<file path="src/rtl/rep_str_seq.sv">
// rep_str_seq: multi-cycle sequencer for x86 string instructions (MOVS, STOS, LODS, +REP).
// Issues memory read/write requests, steps ESI/EDI by the operand size in the direction
// given by DF, decrements ECX under REP, and pulses done with the final register values.
//
// Ports:
//   clk, rst                      clock, asynchronous active-high reset
//   start, op, rep, size, DF_in   operation request (sampled when ready=1)
//   esi_in/edi_in/ecx_in/eax_in   architectural register values, sampled on start
//   abort                         synchronous flush back to IDLE, no done
//   ready                         high in IDLE only
//   rd_req/rd_addr/rd_size        read request, held until rd_ack
//   rd_ack/rd_data                read completion and data
//   wr_req/wr_addr/wr_size/wr_data  write request, held until wr_ack
//   wr_ack                        write accepted
//   esi_out/edi_out/ecx_out/eax_out  working and final register values
//   done                          one-cycle completion pulse
module rep_str_seq (
  input  logic        clk,
  input  logic        rst,
  input  logic        start,
  input  logic [1:0]  op,
  input  logic        rep,
  input  logic [1:0]  size,
  input  logic        DF_in,
  input  logic [31:0] esi_in,
  input  logic [31:0] edi_in,
  input  logic [31:0] ecx_in,
  input  logic [31:0] eax_in,
  input  logic        abort,
  output logic        ready,
  output logic        rd_req,
  output logic [31:0] rd_addr,
  output logic [1:0]  rd_size,
  input  logic        rd_ack,
  input  logic [31:0] rd_data,
  output logic        wr_req,
  output logic [31:0] wr_addr,
  output logic [1:0]  wr_size,
  output logic [31:0] wr_data,
  input  logic        wr_ack,
  output logic [31:0] esi_out,
  output logic [31:0] edi_out,
  output logic [31:0] ecx_out,
  output logic [31:0] eax_out,
  output logic        done
);

  localparam logic [1:0] OpMovs = 2'b00;
  localparam logic [1:0] OpStos = 2'b01;
  localparam logic [1:0] OpLods = 2'b10;
  localparam logic [1:0] OpRsvd = 2'b11;

  typedef enum logic [2:0] {
    StIdle,
    StCheck,
    StRead,
    StWrite,
    StUpdate,
    StDone
  } state_e;

  state_e      state_q;
  logic [1:0]  op_q;
  logic        rep_q;
  logic [1:0]  size_q;
  logic        df_q;
  logic [31:0] esi_q, edi_q, ecx_q, eax_q;
  logic [31:0] buf_q;
  logic        rd_req_q, wr_req_q, done_q;

  logic [31:0] mask;
  logic [31:0] delta;
  logic [31:0] esi_nxt, edi_nxt, ecx_dec;

  always_comb begin
    mask  = 32'hFFFF_FFFF;
    delta = 32'd4;
    unique case (size_q)
      2'b00: begin
        mask  = 32'h0000_00FF;
        delta = 32'd1;
      end
      2'b01: begin
        mask  = 32'h0000_FFFF;
        delta = 32'd2;
      end
      default: ;
    endcase
  end

  // Modulo-2^32 pointer stepping; wrap through zero is intentional.
  assign esi_nxt = df_q ? esi_q - delta : esi_q + delta;
  assign edi_nxt = df_q ? edi_q - delta : edi_q + delta;
  assign ecx_dec = ecx_q - 32'd1;

  always_ff @(posedge clk or posedge rst) begin
    if (rst) begin
      state_q  <= StIdle;
      op_q     <= 2'b00;
      rep_q    <= 1'b0;
      size_q   <= 2'b00;
      df_q     <= 1'b0;
      esi_q    <= '0;
      edi_q    <= '0;
      ecx_q    <= '0;
      eax_q    <= '0;
      buf_q    <= '0;
      rd_req_q <= 1'b0;
      wr_req_q <= 1'b0;
      done_q   <= 1'b0;
    end else begin
      done_q <= 1'b0;
      if (abort) begin
        // Any in-flight transfer is dropped; working registers keep their last values.
        state_q  <= StIdle;
        rd_req_q <= 1'b0;
        wr_req_q <= 1'b0;
      end else begin
        unique case (state_q)
          StIdle: begin
            if (start) begin
              op_q    <= op;
              rep_q   <= rep;
              size_q  <= size;
              df_q    <= DF_in;
              esi_q   <= esi_in;
              edi_q   <= edi_in;
              ecx_q   <= ecx_in;
              eax_q   <= eax_in;
              state_q <= StCheck;
            end
          end
          StCheck: begin
            if ((rep_q && ecx_q == 32'd0) || op_q == OpRsvd) begin
              state_q <= StDone;
              done_q  <= 1'b1;
            end else if (op_q == OpStos) begin
              state_q  <= StWrite;
              wr_req_q <= 1'b1;
            end else begin
              state_q  <= StRead;
              rd_req_q <= 1'b1;
            end
          end
          StRead: begin
            if (rd_ack) begin
              rd_req_q <= 1'b0;
              buf_q    <= rd_data & mask;
              if (op_q == OpLods) begin
                // Only the low size bytes of EAX are replaced.
                eax_q   <= (eax_q & ~mask) | (rd_data & mask);
                state_q <= StUpdate;
              end else begin
                state_q  <= StWrite;
                wr_req_q <= 1'b1;
              end
            end
          end
          StWrite: begin
            if (wr_ack) begin
              wr_req_q <= 1'b0;
              state_q  <= StUpdate;
            end
          end
          StUpdate: begin
            if (op_q != OpStos) esi_q <= esi_nxt;
            if (op_q != OpLods) edi_q <= edi_nxt;
            if (rep_q) ecx_q <= ecx_dec;
            if (rep_q && ecx_dec != 32'd0) begin
              if (op_q == OpStos) begin
                state_q  <= StWrite;
                wr_req_q <= 1'b1;
              end else begin
                state_q  <= StRead;
                rd_req_q <= 1'b1;
              end
            end else begin
              state_q <= StDone;
              done_q  <= 1'b1;
            end
          end
          StDone: begin
            state_q <= StIdle;
          end
          default: begin
            state_q <= StIdle;
          end
        endcase
      end
    end
  end

  assign ready   = (state_q == StIdle);
  assign rd_req  = rd_req_q;
  assign rd_addr = esi_q;
  assign rd_size = size_q;
  assign wr_req  = wr_req_q;
  assign wr_addr = edi_q;
  assign wr_size = size_q;
  assign wr_data = ((op_q == OpStos) ? eax_q : buf_q) & mask;
  assign esi_out = esi_q;
  assign edi_out = edi_q;
  assign ecx_out = ecx_q;
  assign eax_out = eax_q;
  assign done    = done_q;

  // OpMovs is implied by the other decodes; reference it so the name documents the encoding.
  logic unused_op_movs;
  assign unused_op_movs = (op_q == OpMovs);

endmodule
</file>
<file path="config.mk">
export PLATFORM = asap7
export DESIGN_NAME = rep_str_seq
export DESIGN_NICKNAME = d
export VERILOG_FILES = /design/src/rtl/rep_str_seq.sv
export SDC_FILE = /design/constraint.sdc
export NUM_CORES = 1
export LEC_CHECK = 0
export CAP_MARGIN = 20
export CORE_UTILIZATION = 31
export CORNER = WC
export DETAILED_ROUTE_END_ITERATION = 10
export DONT_BUFFER_PORTS = 1
export GPL_TIMING_DRIVEN = 0
export PLACE_DENSITY = 0.52
export SLEW_MARGIN = 25
export SYNTH_ARGS = -nofsm -noshare
export SYNTH_HDL_FRONTEND = slang
export SYNTH_SLANG_ARGS = --single-unit
</file>
<file path="constraint.sdc">
# times in ps, capacitances in fF
create_clock -name clk -period 1970 [get_ports clk]
set_clock_uncertainty 5 [all_clocks]
set_input_delay 98.5 -clock clk [delete_from_list [all_inputs] [get_ports clk]]
set_output_delay 98.5 -clock clk [all_outputs]
set_load 3 [all_outputs]
</file>
After elaboration in Yosys (flattened, before gate mapping)
Cells that the tools add are included.
Storage, ports and cells
  bits in registers: 172
  input bits: 172
  output and inout port bits: 232
  word-level logic and storage cells: 111
Operators by class
  add/sub/neg operators: 5
  equality and inequality tests: 22
  muxes and demuxes: 45
  bitwise gates (word level): 6
  reductions and logical operators: 20
Operators with widths (number)
  32-bit two-way mux: 12
  32-bit case mux with 2 select lines: 5
  32-bit AND: 3
  32-bit adder: 2
  32-bit subtractor: 2
  32-bit zero test: 1
  32-bit NOT: 1
  32-bit OR: 1
  32-bit nonzero test: 1
  32-bit by 1-bit subtractor with 32-bit output, second input constant: 1
  3-bit two-way mux: 7
  3-bit inequality test, second input constant: 6
  1-bit two-way mux: 16
  4-bit AND reduction: 4
  3-bit case mux with 5 select lines: 1
  2-bit inequality test, second input constant: 7
  3-bit AND reduction: 3
  3-bit by 2-bit equality test with 1-bit output, second input constant: 2
  3-bit case mux with 2 select lines: 1
  6-bit AND reduction: 1
  5-bit AND reduction: 1
  5-bit nonzero test: 1
  2-bit by 1-bit equality test with 1-bit output, second input constant: 2
  2-bit equality test, second input constant: 2
  13 further kinds: 15

Logic depth before layout (Yosys ltp)
Gate-level depths: netlist of the first run.
  depth in word-level cells: 8
  mapped depth: 19
  gate-level depth less buffers: 13

Worst setup path after synthesis of the first run
Ideal clock, no wire load.
  path type: reg-to-reg
  start point: register df_q
  end point: register esi_q[24], in the netlist esi_out[24]
  setup time: 39.2 ps
  data arrival time: 961.2 ps
  required time: 1925.8 ps
  slack: 964.6 ps
  stages on the path, launching flop included: 19
  buffers on the path: 5
  clock period less this slack: 1005.4 ps
  cell sequence: DFFASRHQNx1 INVx1 BUFx2 BUFx2 BUFx2 BUFx2 BUFx2 AO21x1 FAx1 OR2x2 OA211x2 OA211x2 AO21x1 AO32x1 NOR3x1 OA21x2 OR5x1 AOI211x1 AOI211x1
Between the ends
  cells in the longest elaborated chain, start to end: 3
Ends and longest elaborated chain
  from (decl): RTL line 66  | logic df_q;
  from (signal assigned): RTL line 125  | df_q <= DF_in;
  32-bit two-way mux: RTL line 92  | assign esi_nxt = df_q ? esi_q - delta : esi_q + delta;
  32-bit two-way mux: RTL line 166  | if (op_q != OpStos) esi_q <= esi_nxt;
  32-bit case mux with 2 select lines: RTL line 119  | unique case (state_q)
  to (signal assigned): RTL line 126  | esi_q <= esi_in;
  to (signal assigned): RTL line 166
  to (decl): RTL line 67  | logic [31:0] esi_q, edi_q, ecx_q, eax_q;
No other way between the ends. The select of a mux whose other input is x is not followed.
A chain may end at the register's enable or synchronous reset.

Final worst setup path of the first run
Ends and elaborated chain as after synthesis.

==> impl_metrics.csv, run 1 <==
group,metric,value,unit
outcome,status,"finished clean",
drt,vias,20000,
setup_path,end_kind,"flip-flop",
timing,slew_violations,0,
setup_path,crit_start,"df_q",
setup_path,path_max_fanout,10,
setup_path,critPathArrivalTime,1325,ps
timing,hold_ws,4.24,ps
setup_path,r2r_slack,723,ps
logic_synthesis,ys_ff_latch,172,
layout,fin_nets,2352,
drt,initialDrtViolationCount,441,
clock_tree,cts_root_buffer,"BUFx8",
clock_tree,cts_buffer_depth,2,
setup_path,startpoint_type,"flip-flop",
logic_synthesis,synthTopCellsByArea,"DFFASRHQNx1, AO21x1, BUFx2, AND3x1, OA21x2",
power,power.leakage,2.54,uW
drt,vias_per_cell,8.21,
setup_path,cp-endpoint,"esi_out[24]",
logic_synthesis,synth_cell_types,48,
layout,layout_commonest_cell,"BUFx2",
die,die-area,813,um2
drt,routedWlPerCell,3.28,um
layout,syn_to_final_growth,17.0,%
logic_synthesis,synthFlopType,"DFFASRHQNx1",
min_path,holdCritPathClass,"in2reg",
clock_tree,cts_resized,0,
layout,final_cell_mix,"BUFx2, AO21x1, INVx1",
logic_synthesis,synth_area_per_cell,0.119,um2
timing,slew_headroom,34.4,%
die,fp.coreArea,693,um2
flow_run,maxCapViolCount,0,
setup_path,r2r_end,"esi_out[24]",
clock_tree,cts_max_level,4,
timing,setup_ws,723,ps
clock_tree,cts_setup_buffers,0,
power,vdd_drop_max,979,uV
timing,period_minus_slack,1247,ps
die,ios,404,
die,dieHeight,28.5,um
layout,num_antenna_cells,0,
global_routing,grt.overflow.total,0,
drt,drc,0,
clock_tree,clock_latency,126,ps
drt,wirelength,7990,um
layout,drive_gt1_share,34.0,%
timing,finalSetupTns,0,ps
global_routing,grt_usage,11.4,%
die,rows,97,
clock_tree,cts.sinks,172,
timing,grt_setup_unrepaired,"no",
die,die_x,28.5,um
logic_synthesis,synthesis.area,218,um2
clock_tree,cts_tree,"built",
placed_design,dp.final_hpwl,6150,um
power,power.density,3080,nW/um2
timing,finalCritPeriodShare,63.3,%
logic_synthesis,synth_top_area_cell,"DFFASRHQNx1",
placed_design,dp_slack,755,ps
timing,tightest_slew,210,ps
timing,clock.fmax,802,MHz
logic_synthesis,seq_area_frac_synth,29.9,%
timing,finalHoldViolations,0,
global_routing,grt_pass1_wl,11300,um
global_routing,grt_pass1_vias,17400,
timing,setup_viol,0,
setup_path,crit_type,"reg2reg",
clock_tree,cts.clk_slew.worst_paths,25,ps
global_routing,grt_start_max_net_pins,25,
drt,firstDrtPassIters,5,
logic_synthesis,synth_top_area_share,29.9,%
logic_synthesis,synth_cells,1830,
setup_path,r2r_start,"df_q",
die,initial_utilization,31.5,%
logic_synthesis,synth_warnings,1,
setup_path,required,2048,ps
drt,ant_nets,0,
placed_design,numPortBuffers,0,
logic_synthesis,async_flop_share,100,%
placed_design,place_congestion,0.607,
clock_tree,cts_made_buffers,17,
setup_path,r2r_cells,18,
==> power breakdown <==
part | total (uW) | switching, uW | internal [uW]
combinational | 514 | 306 | 206
sequential | 172 | 36.3 | 136
clock | 99.7 | 47.3 | 52.2
total | 786 | 390 | 394
==> synth_stat cells, types with 2 or more instances <==
cell type and number:
XNOR2x2 44, AO22x1 58, AO32x1 14, OA211x2 52, AND4x2 3, FAx1 2, OA22x2 7, AND2x2 52
AND5x1 22, NAND3x1 5, AO221x1 4, OR5x1 15, INVx1 199, INVx2 3, AND3x1 162, AO21x1 207
XNOR2x1 2, OR4x1 27, BUFx3 3, AO31x2 4, OAI22x1 15, BUFx2 246, AOI221x1 4, AOI21x1 20
OAI21x1 64, OA31x2 3, NAND2x1 117, AO211x2 2, NOR3x1 3, NOR2x1 32, DFFASRHQNx1 172, AOI211x1 6
OR2x2 16, AND4x1 49, OA21x2 106, AOI22x1 10, OR3x1 66, BUFx6f 4
==> worst max-delay path, stage by stage, from the launching register on <==
cell,delay [ps]
DFFASRHQNx1,103
INVx1,62
BUFx2,80
BUFx2,73
BUFx2,72
BUFx2,71
BUFx2,81
AO21x1,68
FAx1,91
OR2x2,65
OA211x2,58
OA211x2,52
AO21x1,56
AO32x1,62
NOR3x1,53
OA21x2,46
OR5x1,37
AOI211x1,29
AOI211x1,27
==> state kept, by name, summed over array words and instances (netlist names) <==
name     cells
op_q         2
edi_out     32
esi_out     32
done         1
df_q         1
ecx_out     32
rep_q        1
rd_req       1
rd_size      2
eax_out     32
wr_req       1
state_q      3
buf_q       32
==> cell families (layout without fill, tap and decap cells) <==
logic type / count (synthesis) / count (layout) / synth area share [%]
buf+inv: 456 / 646 / 12.7
other cells: 1 / 172 / 0.0201
xor+xnor: 46 / 46 / 3.40
simple gates: 573 / 573 / 24.5
fa+ha+maj: 3 / 3 / 0.247
flops: 172 / 172 / 29.9
compound gates: 579 / 579 / 29.2
==> worst min-delay path by stage <==
| stage | start | to | cells past startpoint |
|---|---|---|---|
| floorplan | ecx_out[30] | ecx_out[30] | 1 |
| global placement | ecx_out[30] | ecx_out[30] | 1 |
| detailed placement | rst | ecx_out[3] | 1 |
| CTS | esi_in[12] | esi_out[12] | 2 |
| global route | eax_in[11] | eax_out[11] | 2 |
| finish | esi_in[29] | esi_out[29] | 3 |
==> stage by stage <==
stage               utilization, %  power [uW]  instances  area [um2]
CTS                           36.6         785       2417         254
detailed placement            33.9         677       2252         235
global placement              33.6         675       2244         233
floorplan                        -         597       2001         225
global route                  36.8         814       2434         255
finish                        36.8         786       2434         255
==> layer usage <==
layer  GRT usage [%]  vias to the layer above  wire length (um)
M1                 -                     6856                 -
M5              3.42                        4               350
M4              4.83                      318               946
M3              22.1                     1596              3730
M7                 0                        -                 0
M6                 0                        0                 0
M2              25.6                    11200              2970
==> final cells by class <==
cell class	count	area (um2)
Inverter	202	8.92
Sequential cell	172	65.2
Buffer	254	18.9
Timing Repair Buffer	158	13.2
Tap cell	243	7.09
Fill cell	3585	438
Clock inverter	15	3.91
Clock buffer	17	5.31
Tie cell	172	7.52
Multi-Input combinational cell	1201	125
==> repair_timing <==
| item | in CTS | in global routing |
|---|---|---|
| hold buffers | 133 | 17 |
| endpoints found under the hold margin | 164 | 17 |
| endpoints found under the setup margin | 0 | 0 |
Note: power is estimated with default switching activity, not from simulation.
==> run 2, diff against run 1 <==
Settings changed: PLACE_DENSITY 0.52 to 0.54.
Clock period 1970 ps to 1090 ps, I/O delays scaled along.
==> run 2 against run 1 <==
Worst setup slack worse by 690 ps. Cell area is 6.6% higher. Die area did not move. Sequential cell count unchanged. Sequential share of layout area decreased by 1.6 points. Clock power up 81%. Count of clock-buffer cells in the layout unchanged. Core utilization increased by 2.4 points. Non-clock buffer count up 229. Fmax rose by 18%.
==> impl_metrics.csv, run 2 (synthesis gave the netlist of run 1 again) <==
group,metric,value,unit
drt,drc,0,
setup_path,startpoint_type,"flip-flop",
clock_tree,cts.clk_slew.worst_paths,23,ps
power,power.density,5360,nW/um2
clock_tree,cts_root_buffer,"BUFx8",
min_path,holdCritPathClass,"in2reg",
global_routing,grt_usage,11.7,%
timing,finalCritPeriodShare,97.3,%
power,vdd_drop_max,1770,uV
setup_path,critPathTopFamily,"buffers and inverters",
die,fp.coreArea,693,um2
timing,setup_ws,29.1,ps
layout,fin_nets,2581,
setup_path,crit_type,"reg2reg",
setup_path,r2r_cells,19,
timing,period_minus_slack,1061,ps
clock_tree,cts_made_buffers,17,
setup_path,end_kind,"flip-flop",
outcome,status,"finished clean",
timing,grt_setup_unrepaired,"no",
global_routing,grt.overflow.total,0,
die,rows,97,
die,die-area,813,um2
placed_design,numPlacedInstances,2251,
placed_design,place_congestion,0.608,
timing,slew_headroom,51.0,%
timing,hold_ws,3.96,ps
drt,wirelength,8130,um
die,die_x,28.5,um
placed_design,dpl_cell_area,235,um2
placed_design,numPortBuffers,0,
flow_run,maxCapViolCount,0,
drt,firstDrtPassIters,4,
drt,routedWlPerCell,3.05,um
layout,instances_no_fill,2663,
setup_path,required,1179,ps
layout,syn_to_final_growth,24.7,%
min_path,hold_end,"esi_out[29]",
drt,vias_per_cell,7.90,
setup_path,cp_common_cell,"BUFx3",
setup_path,worst-path-buf-inv,7,
setup_path,r2r_end,"esi_out[20]",
setup_path,r2r_start,"df_q",
layout,final_area,272,um2
power,power.leakage,2.80,uW
drt,ant_nets,0,
timing,finalHoldViolations,0,
die,ios,404,
die,dieHeight,28.5,um
layout,fin_util,39.2,%
min_path,min_from,"esi_in[29]",
setup_path,path_cells,"INVx2 > BUFx4f > BUFx3 > BUFx3 > BUFx3 > AO21x1 > FAx1 > OR2x2 > OA211x2 > OA211x2 > AO21x1 > AO32x1 > OR2x2 > XNOR2x2 > OR3x1 > OAI21x1 > BUFx2 > AOI22x1 > BUFx2",
setup_path,slowest_delay,105,ps
layout,drive_gt1_share,40.3,%
setup_path,cp_slowest_cell,"DFFASRHQNx1",
clock_tree,cts_max_level,4,
layout,final_cell_mix,"BUFx2, AO21x1, INVx1",
placed_design,dp.final_hpwl,6150,um
placed_design,dp_slack,-117,ps
timing,slew_violations,0,
drt,vias,21000,
clock_tree,cts_buffer_depth,2,
drt,initialDrtViolationCount,403,
global_routing,grt_pass1_vias,18700,
setup_path,critPathArrivalTime,1150,ps
clock_tree,clock_latency,128,ps
global_routing,grt_start_max_net_pins,27,
clock_tree,cts.sinks,172,
timing,setup_viol,0,
layout,num_antenna_cells,0,
die,initial_utilization,31.5,%
layout,layout_commonest_cell,"BUFx2",
timing,tightest_slew,157,ps
setup_path,path_max_fanout,19,
setup_path,r2r_slack,29,ps
clock_tree,cts_tree,"built",
timing,clock.fmax,943,MHz
global_routing,grt_pass1_wl,11700,um
min_path,whs_path_depth,5,
## run 2: timing repair
| action | in CTS | in global routing |
|---|---|---|
| setup buffers | 2 | 0 |
| gates resized for setup | 5 | 2 |
| endpoints found under the setup margin | 19 | 9 |
| hold buffers | 369 | 10 |
| endpoints found under the hold margin | 275 | 10 |
| pin swaps | 1 | 1 |
## run 2: power breakdown
| group | switching, uW | leakage (uW) | internal, uW |
|---|---|---|---|
| clock | 85.6 | 0.161 | 94.2 |
| combinational | 565 | 2.23 | 400 |
| sequential | 65.3 | 0.417 | 245 |
| total | 716 | 2.80 | 739 |
## run 2: final cells by class
type                            count  area (um2)
Clock buffer                       17        5.31
Clock inverter                     15        4.04
Inverter                          202        8.95
Buffer                            253        18.9
Fill cell                        3610         421
Tie cell                          172        7.52
Sequential cell                   172        65.2
Tap cell                          243        7.09
Timing Repair Buffer              388        29.9
Multi-Input combinational cell   1201         125
## run 2: metal layers
layer	GRT usage [%]	vias up	share of wire, %	routed length (um)
M7	0	-	0	0
M6	0	0	0.037	3
M5	2.91	4	3.8	311
M4	4.86	305	13	1090
M3	23.4	1816	48	3860
M2	25.7	11600	35	2860
M1	-	7315	-	-
## run 2: how the worst max path moves through the flow
stage	startpoint	end	slack, ps	cells after the start
after floorplan	df_q	esi_out[24]	85	18
after global placement	rst	edi_out[4]	-143	1
after detailed placement	df_q	esi_out[24]	-117	18
after CTS	rd_size[1]	esi_out[20]	6	17
after global routing	df_q	edi_out[28]	8	18
final	df_q	esi_out[20]	29	19
## run 2: tightest hold or removal path: stages
cell,delay (ps)
BUFx2,23
INVx1,13
BUFx2,28
OAI22x1,12
AO22x1,29
## run 2: metrics by stage
stage                     TNS (ps)  total power (uW)
final                            0              1460
after global routing             0              1510
after CTS                        0              1450
after detailed placement     -1070              1220
after global placement      -22925              1220
after floorplan                  0              1080
==> run 3, diff against run 2 <==
Settings changed: CORE_UTILIZATION 31 to 30, PLACE_DENSITY 0.54 to 0.53.
==> run 3 against run 2 <==
Wire length is 0.23% higher. Global-route usage decreased by 0.25 points. Final cell count increased by 0.45%. Sequential power hardly changed. First-iteration DRC count increased by 26%. Hold slack worse by 0.87 ps. Largest cell class unchanged. Worst setup slack improved by 1.4 ps. Via count fell by 0.70%. Clock power about the same. Critical path depth fell by 1. Critical path type unchanged. Critical endpoint is now esi_out[24]. Highest routed layer is now M5. Non-clock buffer count up 7.
==> impl_metrics.csv, run 3 (synthesis gave the netlist of run 1 again) <==
group,metric,value,unit
flow_run,maxCapViolCount,0,
drt,firstDrtPassIters,4,
clock_tree,clock_latency,129,ps
layout,drive_gt1_share,40.5,%
drt,vias,20900,
die,die_x,29.0,um
global_routing,grt_usage,11.4,%
setup_path,cp_slowest_cell,"DFFASRHQNx1",
power,power.leakage,2.81,uW
layout,fin_nets,2588,
setup_path,crit_type,"reg2reg",
drt,drc,0,
setup_path,r2r_slack,31,ps
setup_path,r2r_cells,18,
clock_tree,cts_max_level,4,
outcome,status,"finished clean",
layout,syn_to_final_growth,25.1,%
global_routing,grt_start_max_net_pins,29,
placed_design,numPlacedInstances,2256,
placed_design,place_congestion,0.605,
clock_tree,cts.clk_slew.worst_paths,27,ps
global_routing,grt_pass1_wl,11600,um
timing,tightest_slew,161,ps
setup_path,cp.depth,18,
die,ios,404,
drt,m4WireLength,991,um
layout,instances_no_fill,2675,
global_routing,grt_pass1_vias,18900,
timing,hold_ws,3.09,ps
placed_design,dp.final_hpwl,6200,um
timing,grt_setup_unrepaired,"no",
drt,route.m3.wl,3930,um
setup_path,path_max_fanout,19,
setup_path,critPathArrivalTime,1142,ps
clock_tree,cts_tree,"built",
die,initial_utilization,30.3,%
layout,fillers,3710,
layout,fin_util,37.9,%
die,die-area,838,um2
placed_design,numPortBuffers,0,
setup_path,worst-path-buf-inv,6,
clock_tree,cts.sinks,172,
timing,finalHoldViolations,0,
setup_path,cp_common_cell,"BUFx3",
setup_path,critPathTopFamily,"compound AO/OA/AOI/OAI gates",
drt,routedWlPerCell,3.05,um
timing,slew_violations,0,
drt,vias_per_cell,7.81,
die,rows,99,
layout,final_area,273,um2
setup_path,startpoint_type,"flip-flop",
min_path,whs_path_depth,4,
layout,layout_commonest_cell,"BUFx2",
timing,setup_viol,0,
drt,drt-m2-wl,2850,um
timing,slew_headroom,49.6,%
layout,num_antenna_cells,0,
clock_tree,cts_buffer_depth,2,
setup_path,slowest_delay,104,ps
timing,finalCritPeriodShare,97.2,%
setup_path,path_cells,"INVx2 > BUFx4f > BUFx3 > BUFx3 > BUFx3 > AO21x2 > FAx1 > OR2x2 > OA211x2 > OA211x2 > AO21x1 > AO32x1 > NOR3x1 > OA21x2 > OR5x1 > AOI211x1 > BUFx2 > AOI211x1",
drt,initialDrtViolationCount,509,
global_routing,grt.overflow.total,0,
clock_tree,cts_made_buffers,17,
timing,period_minus_slack,1059,ps
power,p_total,1460,uW
clock_tree,cts_root_buffer,"BUFx8",
drt,wirelength,8150,um
die,dieHeight,29.0,um
setup_path,end_kind,"flip-flop",
die,fp.coreArea,719,um2
power,vdd_drop_max,1780,uV
placed_design,dpl_cell_area,235,um2
layout,final_cell_mix,"BUFx2, AO21x1, INVx1",
power,power.density,5350,nW/um2
drt,ant_nets,0,
min_path,holdCritPathClass,"in2reg",
timing,clock.fmax,944,MHz
setup_path,required,1173,ps
==> run 3: changes by cell type in the layout (fill, tap and decap cells not counted), moves of 2 or more <==
cell	change
INVx8	+2
CKINVDCx11	+2
CKINVDCx8	-2
BUFx2	+7
INVx11	-2
==> run 3: area by class of cell <==
type,count,area (um2),area share (%)
plain buffers,253,18.9,6.93
clock buffers,17,5.31,1.95
clock inverters,15,4.08,1.50
inverters,202,8.95,3.28
multi-input cells,1201,125,45.8
flip-flops and latches,172,65.2,23.9
well taps,248,7.23,2.65
tie cells,172,7.52,2.76
repair buffers,395,30.5,11.2
==> run 3: worst paths after layout <==
path	startpoint	end
setup / recovery	df_q	esi_out[24]
hold / removal	ecx_in[10]	ecx_out[10]
max in group asynchronous	rst	buf_q[10]
hold reg to reg	ecx_out[30]	ecx_out[30]
min in group asynchronous	rst	eax_out[4]
setup reg to reg	df_q	esi_out[24]
==> run 3: where the power goes <==
part	total [uW]	internal [uW]	leakage, uW	switching [uW]
Sequential	310	245	0.417	64.8
Combinational	969	400	2.24	566
Clock	180	94.7	0.162	85.5
==> run 3: timing repair <==
item	in CTS	in global routing
setup buffers	1	0
resized for setup	5	3
pin swaps	1	1
hold buffers	370	17
endpoints found under the hold margin	277	17
setup endpoints to repair	18	7
==> run 3: per-stage QoR <==
step / TNS, ps / setup WS [ps]
2_1_floorplan: 0 / 84.6
4_1_cts: 0 / 9.66
3_5_place_dp: -1036 / -114
3_3_place_gp: -21362 / -135
6_report: 0 / 30.5
5_1_grt: 0 / 1.44
==> run 3: worst register-to-register path: cells and delay by family, from the launching register on <==
kind	cells	stage delay, ps
flip-flops	1	104
adder cells (fa/ha/maj)	1	67
AND/OR/NAND/NOR	3	151
AO/OA/AOI/OAI	8	379
buffers and inverters	6	321
==> run 3: layer usage <==
| metal | track usage [%] | up-vias | share of wire [%] |
|---|---|---|---|
| M7 | 0 | - | 0 |
| M6 | 0 | 0 | 0 |
| M5 | 3.55 | 0 | 4.5 |
| M4 | 4.33 | 317 | 12 |
| M3 | 23.1 | 1706 | 48 |
| M2 | 24.7 | 11500 | 35 |
| M1 | - | 7330 | - |
